**src/rtl/frame_fetch_if.sv**
```systemverilog
// ---------------------------------------------------------------------------
// frame_fetch_if
// Groups the frame-feed handshake, the src_rom read port and the outgoing
// pixel stream of frame_fetch_ctrl into one bundle.
//
// Signals (directions as seen from the controller, modport master):
//   go        in   start-of-frame pulse
//   ready     out  one-cycle "frame fully delivered" pulse
//   busy      out  high from accepted go through the ready pulse
//   rom_en    out  src_rom read enable
//   rom_addr  out  src_rom read address
//   rom_data  in   src_rom read data, valid one cycle after rom_en
//   px_data   out  pixel value
//   px_valid  out  pixel valid
//   px_ready  in   downstream accept
//   px_sof    out  first pixel of frame
//   px_eol    out  last pixel of a row
//   px_eof    out  last pixel of frame
//
// The slave modport is the environment side: the feed logic, the ROM and
// the downstream line buffer.
// ---------------------------------------------------------------------------
interface frame_fetch_if #(
  parameter int DATA_W = 8,
  parameter int ADDR_W = 10
);
  logic              go;
  logic              ready;
  logic              busy;
  logic              rom_en;
  logic [ADDR_W-1:0] rom_addr;
  logic [DATA_W-1:0] rom_data;
  logic [DATA_W-1:0] px_data;
  logic              px_valid;
  logic              px_ready;
  logic              px_sof;
  logic              px_eol;
  logic              px_eof;

  modport master (
    input  go, rom_data, px_ready,
    output ready, busy, rom_en, rom_addr,
           px_data, px_valid, px_sof, px_eol, px_eof
  );

  modport slave (
    output go, rom_data, px_ready,
    input  ready, busy, rom_en, rom_addr,
           px_data, px_valid, px_sof, px_eol, px_eof
  );
endinterface

```
**src/rtl/frame_fetch_ctrl.sv**
```systemverilog
// ---------------------------------------------------------------------------
// frame_fetch_ctrl
// On a one-cycle go pulse, reads one IMG_W x IMG_H frame from src_rom in
// raster order and streams it out as a valid/ready pixel stream with
// sof/eol/eof markers. Pulses ready once the eof pixel has been accepted.
//
// Ports:
//   clk   system clock, all logic on the rising edge
//   rst   synchronous active-high reset; aborts any frame in progress
//   bus   frame_fetch_if.master: go/ready/busy handshake, src_rom read
//         port (rom_en/rom_addr/rom_data) and the pixel stream
//         (px_data/px_valid/px_ready/px_sof/px_eol/px_eof)
//
// Datapath:
//   A word read from the ROM is "in flight" during the cycle after rom_en
//   and is presented on the stream that same cycle when the output buffer
//   is empty (pass-through). If it is not accepted it drops into a 2-entry
//   buffer; the buffer head is always presented first. A new read is only
//   issued when buffered + in-flight words leave room for it, so the
//   buffer can never overflow and nothing is dropped or duplicated.
//   The sof/eol/eof markers are computed when the address is issued and
//   travel with the word through the pipeline and the buffer.
// ---------------------------------------------------------------------------
module frame_fetch_ctrl #(
  parameter int IMG_W  = 28,
  parameter int IMG_H  = 28,
  parameter int DATA_W = 8,
  parameter int ADDR_W = 10
) (
  input  logic           clk,
  input  logic           rst,
  frame_fetch_if.master  bus
);

  localparam int TOTAL = IMG_W * IMG_H;
  localparam int CW    = (IMG_W > 1) ? $clog2(IMG_W) : 1;
  localparam int RWID  = $clog2(IMG_H + 1);
  localparam int AW1   = ADDR_W + 1;
  // buffered word = pixel data plus {sof, eol, eof}
  localparam int WW    = DATA_W + 3;

  localparam logic [CW-1:0]   COL_LAST = CW'(IMG_W - 1);
  localparam logic [RWID-1:0] ROW_LAST = RWID'(IMG_H - 1);
  localparam logic [AW1-1:0]  ADDR_END = AW1'(TOTAL);

  typedef enum logic [1:0] {
    S_IDLE  = 2'd0,
    S_FETCH = 2'd1,
    S_DRAIN = 2'd2,
    S_DONE  = 2'd3
  } state_t;

  // control state
  state_t            state_q, state_d;
  logic              rom_en_q, rom_en_d;
  logic [ADDR_W-1:0] rom_addr_q, rom_addr_d;
  logic [AW1-1:0]    rd_addr_q, rd_addr_d;     // next address to issue
  logic [CW-1:0]     col_q, col_d;             // column of next address
  logic [RWID-1:0]   row_q, row_d;             // row of next address
  logic              ready_q, ready_d;
  logic              busy_q, busy_d;

  // markers of the read issued this cycle / of the word arriving this cycle
  logic [2:0]        iss_flags_q, iss_flags_d;
  logic [2:0]        pend_flags_q, pend_flags_d;
  logic              pend_q, pend_d;           // a ROM word arrives this cycle

  // 2-entry output buffer, entry 0 is the head
  logic [WW-1:0]     buf_q [2];
  logic [WW-1:0]     buf_d [2];
  logic [1:0]        cnt_q, cnt_d;

  // combinational helpers
  logic [WW-1:0]     in_word;
  logic [WW-1:0]     head_word;
  logic              px_valid;
  logic              xfer;
  logic              pop;
  logic              push;
  logic [1:0]        wr_idx;
  logic              issue;
  logic [AW1-1:0]    iss_a;
  logic [CW-1:0]     iss_c;
  logic [RWID-1:0]   iss_r;

  // -------------------------------------------------------------------------
  // Output stream and buffer bookkeeping
  // -------------------------------------------------------------------------
  always_comb begin
    in_word   = {bus.rom_data, pend_flags_q};
    px_valid  = (cnt_q != 2'd0) | pend_q;
    head_word = (cnt_q != 2'd0) ? buf_q[0] : in_word;
    xfer      = px_valid & bus.px_ready;
    pop       = xfer & (cnt_q != 2'd0);
    // the arriving word is stored unless it went straight out this cycle
    push      = pend_q & ~(xfer & (cnt_q == 2'd0));
    wr_idx    = cnt_q - {1'b0, pop};

    buf_d[0] = buf_q[0];
    buf_d[1] = buf_q[1];
    if (pop) begin
      buf_d[0] = buf_q[1];
    end
    if (push) begin
      if (wr_idx == 2'd0) begin
        buf_d[0] = in_word;
      end else begin
        buf_d[1] = in_word;
      end
    end
    cnt_d = cnt_q + {1'b0, push} - {1'b0, pop};
  end

  assign bus.px_valid = px_valid;
  assign bus.px_data  = px_valid ? head_word[WW-1:3] : '0;
  assign bus.px_sof   = px_valid & head_word[2];
  assign bus.px_eol   = px_valid & head_word[1];
  assign bus.px_eof   = px_valid & head_word[0];
  assign bus.rom_en   = rom_en_q;
  assign bus.rom_addr = rom_addr_q;
  assign bus.ready    = ready_q;
  assign bus.busy     = busy_q;

  // -------------------------------------------------------------------------
  // Sequencer and read issue
  // -------------------------------------------------------------------------
  always_comb begin
    state_d      = state_q;
    rom_en_d     = 1'b0;
    rom_addr_d   = rom_addr_q;
    rd_addr_d    = rd_addr_q;
    col_d        = col_q;
    row_d        = row_q;
    iss_flags_d  = iss_flags_q;
    ready_d      = 1'b0;
    busy_d       = busy_q;
    // the word read this cycle arrives next cycle, markers follow it
    pend_d       = rom_en_q;
    pend_flags_d = iss_flags_q;

    issue = 1'b0;
    iss_a = rd_addr_q;
    iss_c = col_q;
    iss_r = row_q;

    case (state_q)
      S_IDLE: begin
        busy_d = 1'b0;
        if (bus.go) begin
          state_d = S_FETCH;
          busy_d  = 1'b1;
          issue   = 1'b1;
          iss_a   = '0;
          iss_c   = '0;
          iss_r   = '0;
        end
      end
      S_FETCH: begin
        if (rd_addr_q == ADDR_END) begin
          state_d = S_DRAIN;
        end else if ((cnt_d + {1'b0, rom_en_q}) < 2'd2) begin
          // room for the returning word even if nothing drains meanwhile
          issue = 1'b1;
        end
      end
      S_DRAIN: begin
        if (xfer && head_word[0]) begin
          state_d = S_DONE;
          ready_d = 1'b1;
        end
      end
      S_DONE: begin
        state_d = S_IDLE;
        busy_d  = 1'b0;
      end
      default: begin
        state_d = S_IDLE;
        busy_d  = 1'b0;
      end
    endcase

    if (issue) begin
      rom_en_d    = 1'b1;
      rom_addr_d  = iss_a[ADDR_W-1:0];
      rd_addr_d   = iss_a + 1'b1;
      iss_flags_d = {(iss_r == '0) && (iss_c == '0),
                     (iss_c == COL_LAST),
                     (iss_r == ROW_LAST) && (iss_c == COL_LAST)};
      if (iss_c == COL_LAST) begin
        col_d = '0;
        row_d = iss_r + 1'b1;
      end else begin
        col_d = iss_c + 1'b1;
        row_d = iss_r;
      end
    end
  end

  always_ff @(posedge clk) begin
    if (rst) begin
      state_q      <= S_IDLE;
      rom_en_q     <= 1'b0;
      rom_addr_q   <= '0;
      rd_addr_q    <= '0;
      col_q        <= '0;
      row_q        <= '0;
      ready_q      <= 1'b0;
      busy_q       <= 1'b0;
      iss_flags_q  <= '0;
      pend_flags_q <= '0;
      pend_q       <= 1'b0;
      cnt_q        <= '0;
    end else begin
      state_q      <= state_d;
      rom_en_q     <= rom_en_d;
      rom_addr_q   <= rom_addr_d;
      rd_addr_q    <= rd_addr_d;
      col_q        <= col_d;
      row_q        <= row_d;
      ready_q      <= ready_d;
      busy_q       <= busy_d;
      iss_flags_q  <= iss_flags_d;
      pend_flags_q <= pend_flags_d;
      pend_q       <= pend_d;
      cnt_q        <= cnt_d;
    end
  end

  genvar gi;
  generate
    for (gi = 0; gi < 2; gi++) begin : g_buf
      always_ff @(posedge clk) begin
        if (rst) begin
          buf_q[gi] <= '0;
        end else begin
          buf_q[gi] <= buf_d[gi];
        end
      end
    end
  endgenerate

endmodule
```
**src/flat_wrapper.sv**
```systemverilog
// flat-port wrapper written by rule: the top's interface ports become plain ports
module frame_fetch_ctrl_flat 
#(
  parameter int IMG_W  = 28,
  parameter int IMG_H  = 28,
  parameter int DATA_W = 8,
  parameter int ADDR_W = 10
)
  (clk, rst, bus_go, bus_rom_data, bus_px_ready, bus_ready, bus_busy, bus_rom_en, bus_rom_addr, bus_px_data, bus_px_valid, bus_px_sof, bus_px_eol, bus_px_eof);
  frame_fetch_if #(.DATA_W(DATA_W), .ADDR_W(ADDR_W)) bus_i ();
  input  logic clk;
  input  logic rst;
  input wire logic [$bits(bus_i.go)-1:0] bus_go;
  input wire logic [$bits(bus_i.rom_data)-1:0] bus_rom_data;
  input wire logic [$bits(bus_i.px_ready)-1:0] bus_px_ready;
  output wire logic [$bits(bus_i.ready)-1:0] bus_ready;
  output wire logic [$bits(bus_i.busy)-1:0] bus_busy;
  output wire logic [$bits(bus_i.rom_en)-1:0] bus_rom_en;
  output wire logic [$bits(bus_i.rom_addr)-1:0] bus_rom_addr;
  output wire logic [$bits(bus_i.px_data)-1:0] bus_px_data;
  output wire logic [$bits(bus_i.px_valid)-1:0] bus_px_valid;
  output wire logic [$bits(bus_i.px_sof)-1:0] bus_px_sof;
  output wire logic [$bits(bus_i.px_eol)-1:0] bus_px_eol;
  output wire logic [$bits(bus_i.px_eof)-1:0] bus_px_eof;
  assign bus_i.go = bus_go;
  assign bus_i.rom_data = bus_rom_data;
  assign bus_i.px_ready = bus_px_ready;
  assign bus_ready = bus_i.ready;
  assign bus_busy = bus_i.busy;
  assign bus_rom_en = bus_i.rom_en;
  assign bus_rom_addr = bus_i.rom_addr;
  assign bus_px_data = bus_i.px_data;
  assign bus_px_valid = bus_i.px_valid;
  assign bus_px_sof = bus_i.px_sof;
  assign bus_px_eol = bus_i.px_eol;
  assign bus_px_eof = bus_i.px_eof;
  frame_fetch_ctrl #(.IMG_W(IMG_W), .IMG_H(IMG_H), .DATA_W(DATA_W), .ADDR_W(ADDR_W)) u_core (.clk(clk), .rst(rst), .bus(bus_i));
endmodule
```
**config.mk**
```make
export PLATFORM = asap7
export DESIGN_NAME = frame_fetch_ctrl_flat
export DESIGN_NICKNAME = d
export VERILOG_FILES = /design/src/rtl/frame_fetch_if.sv /design/src/rtl/frame_fetch_ctrl.sv /design/src/flat_wrapper.sv
export SDC_FILE = /design/constraint.sdc
export NUM_CORES = 1
export LEC_CHECK = 0
export ABC_AREA = 1
export BUFFER_PORTS_ARGS = -buffer_cell BUFx2_ASAP7_75t_R
export CORE_UTILIZATION = 50
export CORNER = BC
export CTS_CLUSTER_DIAMETER = 20
export CTS_CLUSTER_SIZE = 8
export DETAILED_ROUTE_END_ITERATION = 16
export GPL_TIMING_DRIVEN = 0
export PLACE_DENSITY = 0.7
export SYNTH_ARGS = -nofsm -noshare
export SYNTH_HDL_FRONTEND = slang
export SYNTH_SLANG_ARGS = --single-unit
```
**constraint.sdc**
```tcl
# times in ps, capacitances in fF
create_clock -name clk -period 398 [get_ports clk]
set_input_delay 59.7 -clock clk [delete_from_list [all_inputs] [get_ports clk]]
set_output_delay 59.7 -clock clk [all_outputs]
set_load 5 [all_outputs]
```
**Yosys cells after proc, flatten, opt, wreduce, memory -nomap -nowiden**

Memory sizes are Yosys's and may differ from the RTL's.
Cells that the tools add are included.

- Flip-flop bits (word level): 45
- RAM bits: 22
- Input bits: 12
- Output and inout port bits: 25
- Memories: 1

Memories:

| name | depth | bits a word | rd ports | clocked after memory_dff | write ports | RTL line | RTL |
|---|---|---|---|---|---|---|---|
| u_core.buf_q | 2 | 11 | 2 | 0 | 2 | frame_fetch_ctrl.sv:69 | `logic [WW-1:0] buf_q [2];` |

- $add $sub $neg: 7
- $lt $le $gt $ge: 1
- Eq/ne operators: 9
- Mux-type cells: 30
- Bitwise logic cells: 12
- Reduce and logical (&&, ||, !) cells: 12

Operators by type and width:

| cell | count |
|---|---|
| $mux 11 | 8 |
| $mux 5 | 6 |
| $mux 22 | 1 |
| $add 11x1->11 const B | 1 |
| $eq 11x10->1 const B | 1 |
| $add 5x1->5 const B | 2 |
| $eq 5x5->1 const B | 2 |
| $logic_not 5->1 | 2 |
| $mux 1 | 8 |
| $mux 8 | 1 |
| $pmux 2 s4 | 1 |
| $and 1x1->1 | 7 |
| $logic_not 2->1 | 3 |
| $mux 2 | 3 |
| $add 2x1->2 | 2 |
| $eq 2x2->1 const B | 2 |
| $ne 2x1->1 const B | 2 |
| $pmux 1 s2 | 2 |
| $reduce_bool 2->1 | 2 |
| $sub 2x1->2 | 2 |
| $logic_and 1x1->1 | 3 |
| $or 1x1->1 | 3 |
| $reduce_and 3->1 | 1 |
| $eq 2x1->1 const B | 1 |
| 4 further kinds | 5 |

**Logic depth before layout (Yosys ltp)**

- Depth in word-level cells: 14
- Gate-level depth with buffers: 12
- Mapped depth without buffers: 10

**Worst setup path before layout**

OpenSTA, ideal clock, no wires.

- Kind: input to register
- From: input bus_px_ready
- To: register u_core.iss_flags_q[0]
- Data arrival time: 223.7 ps
- Required time: 383.2 ps
- Path slack: 159.5 ps
- Stages on the path: 10
- Buffers on the path: 2
- Cell sequence: BUFx6f -> INVx2 -> NOR3x1 -> NOR2x1 -> XOR2x2 -> NOR2x1 -> OAI21x1 -> BUFx3 -> AOI21x1 -> AOI21x1

- Cells in the longest elaborated chain, start to end: 11
- Elaborated cells on any way between the ends: 12

Ends and longest elaborated chain:

| item | RTL line | RTL |
|---|---|---|
| from (decl) | flat_wrapper.sv:15 | `input wire logic [$bits(bus_i.px_ready)-1:0] bus_px_ready;` |
| $and 1x1->1 (*) | frame_fetch_ctrl.sv:93 | `xfer = px_valid & bus.px_ready;` |
| $and 1x1->1 | frame_fetch_ctrl.sv:96 | `push = pend_q & ~(xfer & (cnt_q == 2'd0));` |
| $not 1->1 | frame_fetch_ctrl.sv:96 |  |
| $and 1x1->1 | frame_fetch_ctrl.sv:96 |  |
| $add 2x1->2 | frame_fetch_ctrl.sv:111 | `cnt_d = cnt_q + {1'b0, push} - {1'b0, pop};` |
| $sub 2x1->2 (*) | frame_fetch_ctrl.sv:111 |  |
| $add 2x1->2 (*) | frame_fetch_ctrl.sv:161 | `end else if ((cnt_d + {1'b0, rom_en_q}) < 2'd2) begin` |
| $lt 2x2->1 (*) | frame_fetch_ctrl.sv:161 |  |
| $mux 1 (*) | frame_fetch_ctrl.sv:161 |  |
| $mux 1 (*) | frame_fetch_ctrl.sv:159 | `if (rd_addr_q == ADDR_END) begin` |
| $pmux 1 s2 (*) | frame_fetch_ctrl.sv:146 | `case (state_q)` |
| to (signal assigned) | frame_fetch_ctrl.sv:222 | `iss_flags_q <= iss_flags_d;` |
| to (decl) | frame_fetch_ctrl.sv:64 | `logic [2:0] iss_flags_q, iss_flags_d;` |

Every way passes the cells marked *; elsewhere a longest branch is shown, timed or not.
A chain may end at the register's enable or synchronous reset.

**Worst setup path in the final report**

- From: register u_core.cnt_q[0]
- To: output bus_px_data[1]

- Cells in the longest elaborated chain, start to end: 3
- Elaborated cells on any way between the ends: 4

Ends and longest elaborated chain:

| item | RTL line | RTL |
|---|---|---|
| from (decl) | frame_fetch_ctrl.sv:71 | `logic [1:0] cnt_q, cnt_d;` |
| from (signal assigned) | frame_fetch_ctrl.sv:225 | `cnt_q <= cnt_d;` |
| $reduce_bool 2->1 (*) | frame_fetch_ctrl.sv:91, frame_fetch_ctrl.sv:92 |  |
| $mux 11 / $or 1x1->1 (equally long branches) | frame_fetch_ctrl.sv:92, frame_fetch_ctrl.sv:91 |  |
| $mux 8 (*) | frame_fetch_ctrl.sv:115 | `assign bus.px_data = px_valid ? head_word[WW-1:3] : '0;` |
| to (decl) | flat_wrapper.sv:20 | `output wire logic [$bits(bus_i.px_data)-1:0] bus_px_data;` |

Marks and branches as above.

==> reports/qor.csv <==
stage,metric,value,unit
outcome,status,"complete, no violations",
synth,netlist_instances,480,
global_route,grt-ovfl-total,0,
sta,rsz0062_at_grt,false,
synth,synth_seq_cells,67,
sta,finalMaxSlewViolations,0,
synth,yosysMostFrequentCell,DFFHQNx1,
clocking,cts_tree,done,
synth,ys.warnings.count,1,
detailed_routing,viasPerCell,6.779,
global_route,grt_pass1_wl,1.828,mm
synth,synth_common_cells,"DFFHQNx1 (67), INVx1 (65), NAND2x1 (56), NOR2x1 (55), AOI21x1 (41)",
synth,synthAdderAreaFrac,0,
setup_path,regToRegSetupSlack,149,ps
clocking,cts_resized,0,
sta,slew-limit-headroom,0.7631,
setup_path,path_cells,"BUFx6f, NAND2x2, INVx1, BUFx2, AND3x1, AO21x1, BUFx2",
global_route,grt_pass1_vias,3858,
synth,synth_comb_area_leader,simple AND/OR/NAND/NOR gates,
setup_path,crit_path_end_kind,output port,
worst_hold_path,hold_start,rst,
setup_path,worst-path-max-fanout,10,
detailed_routing,ant_nets,0,
synth,seq_area_frac_synth,0.3305,
synth,synth_area,59.11,um^2
detailed_routing,wirelength_m2,481,um
setup_path,critPathSlowestCell,DFFHQNx1,
synth,synth_area_leaders,"DFFHQNx1 (33%), NAND2x1 (8.3%), NOR2x1 (8.1%), AOI21x1 (8.1%), NAND3x1 (6.8%)",
setup_path,worstSetupStartpointType,flip-flop,
placement,pre_cts_ws,140.1,ps
sta,fin_skew,3.329,ps
clocking,htreeDepth,3,
setup_path,required,338,ps
power,power_density,8250,nW/um^2
worst_hold_path,hold_path_end,u_core.buf_q[0][0],
global_route,grt_usage,0.08646,
setup_path,cp_top_family,buffers and inverters,
layout,fin_cells,607,
global_route,grt_max_degree,11,
detailed_routing,dr.pass1.iters,3,
power,comb_power_share,0.167,
detailed_routing,routed_wl,1.124,mm
placement,hpwl,815.7,um
power,vdd_drop_max,0.004145,V
layout,insertedDiodeCount,0,
layout,utilization,0.5756,
synth,synth_top_area_frac,0.3305,
synth,syn_avg_cell_area,0.1231,um^2
floorplan,fp-row-count,39,
layout,drive_gt1_frac,0.2684,
floorplan,die_x,12.87,um
worst_hold_path,hold_depth,2,
clocking,clk_latency,47,ps
power,seq_power_share,0.497,
placement,placed_cells,592,
clocking,clock_sinks,67,
synth,dominantRegCellSynth,DFFHQNx1,
setup_path,reg2reg_to,u_core.rd_addr_q[2],
clocking,clock_path_buffers,2,
synth,synth_cell_types,29,
sta,period_minus_slack,275.3,ps
power,p_sw_frac,0.2918,
power,power_leakage,40.81,nW
detailed_routing,drc,0,
detailed_routing,wl_per_cell,1.852,um
floorplan,start_util,0.5197,
detailed_routing,vias,4115,
setup_path,crit_start,u_core.cnt_q[0],
clocking,cts-buffers-inserted,9,
synth,yosys.area_share.xor_xnor,0.02713,
setup_path,r2r_cells,9,
floorplan,design.core.area,113.7,um^2
placement,io_buffer_count,34,
synth,synth_compound_area_frac,0.2597,
layout,nets,537,
detailed_routing,dr.first_iter.drc_count,62,
job,drv_cap,0,
synth,synthSimpleGateAreaFrac,0.2896,
sta,worst_slack,122.7,ps
worst_hold_path,hold_path.class,in -> reg,
setup_path,critPathBufInv,4,
detailed_routing,routed-wl-m3,537,um
sta,hold_viol,0,
sta,final.setup.tns,0,ps
setup_path,critPathMaxStageDelay,40,ps
placement,gp_congestion,0.5558,
power,total_power,540.1,uW
sta,tightest_slew,75.82,ps
synth,ys_async_sr_fraction,0,
floorplan,ios,37,
layout,syn_to_final_growth,10.76,%
setup_path,critPathKind,reg -> out,
clocking,holdBufCountCts,0,
sta,period_share,0.6918,
synth,syn-num-nets,492,
floorplan,die_y,12.87,um
power,p_int,382.4,uW
detailed_routing,m4WireLength,74,um
setup_path,worst_ep_arrival_time,216,ps
setup_path,crit_path_frequent_cell,BUFx2,
power,p_clk_frac,0.336,
clocking,postCtsSetupRepairBufs,0,
sta,fmax,3632,MHz
setup_path,timing.rr.start,u_core.pend_q,
synth,yosys.area.top_type,DFFHQNx1,
power,p_switching,157.6,uW
sta,finalSetupViolCount,0,
clocking,clkSlewWorstSetupHoldPaths,17,ps
clocking,cts-root-buf,BUFx4,
floorplan,dieArea,165.7,um^2
[power by group through the flow]
stage | sequential (mW) | combinational (mW) | clock, mW
CTS | 0.268 | 0.0903 | 0.183
detailed placement | 0.277 | 0.0901 | 0
global route | 0.268 | 0.0939 | 0.190
global placement | 0.277 | 0.0899 | 0
finish | 0.268 | 0.0902 | 0.182
floorplan | 0.277 | 0.0743 | 0
[metrics by stage]
step | cell area (um^2) | hold slack, ps
finish | 65.46 | 26.33
global route | 65.46 | 25.46
CTS | 65.46 | 26.72
detailed placement | 63.86 | 35.19
global placement | 63.86 | 35.19
floorplan | 59.11 | 34.32
[cell type report]
type                       instances  area [um^2]
fill                             636        48.26
multi-input combinational        316        34.07
sequential                        67        19.54
inverter                          68        3.018
timing repair buffer              34        2.479
buffer                            29        2.479
tap                               78        2.274
clock buffer                      14        1.531
clock inverter                     1      0.07290
[cell families after synthesis]
kind of cell | Yosys count
compound gates | 139
xor+xnor | 10
buf+inv | 97
flops | 67
simple gates | 167
[flip-flops by register name, indices dropped and copies added (netlist names)]
name / count
u_core.state_q: 2
u_core.bus.rom_en: 1
u_core.bus.busy: 1
u_core.cnt_q: 2
u_core.col_q: 5
u_core.pend_q: 1
u_core.row_q: 5
u_core.bus.rom_addr: 10
u_core.iss_flags_q: 3
u_core.buf_q: 22
u_core.pend_flags_q: 3
u_core.rd_addr_q: 11
u_core.bus.ready: 1
[cells in the final DEF (no fill, tap or decap), drive strengths merged]
cell type,n
BUF,77
INV,69
DFFHQN,67
NAND2,57
NOR2,57
AOI21,41
OAI21,29
OA21,27
NAND3,26
AO21,23
OA211,15
AND3,12
XNOR2,5
XOR2,5
AND2,5
AND4,4
NOR3,3
AOI211,3
OR4,2
AOI22,1
OR3,1
[routing by layer]
layer  share of wire  vias to the layer above  global-route usage
M2              0.43                     2260              0.2069
M3              0.48                      177              0.1681
M5             0.027                        0             0.02720
M1                 -                     1646                   -
M4             0.066                       32             0.02030
M7                 0                        -                   0
M6                 0                        0                   0
[how the worst max path moves through the flow]
stage | to | slack [ps] | cells after the start
after detailed placement | u_core.row_q[3] | 140 | 10
final | bus_px_data[1] | 123 | 7
after CTS | bus_px_data[1] | 124 | 7
after floorplan | u_core.iss_flags_q[0] | 160 | 10
after global placement | u_core.row_q[3] | 142 | 10
after global routing | bus_px_data[5] | 112 | 7
(Power assumes the default switching activity.)
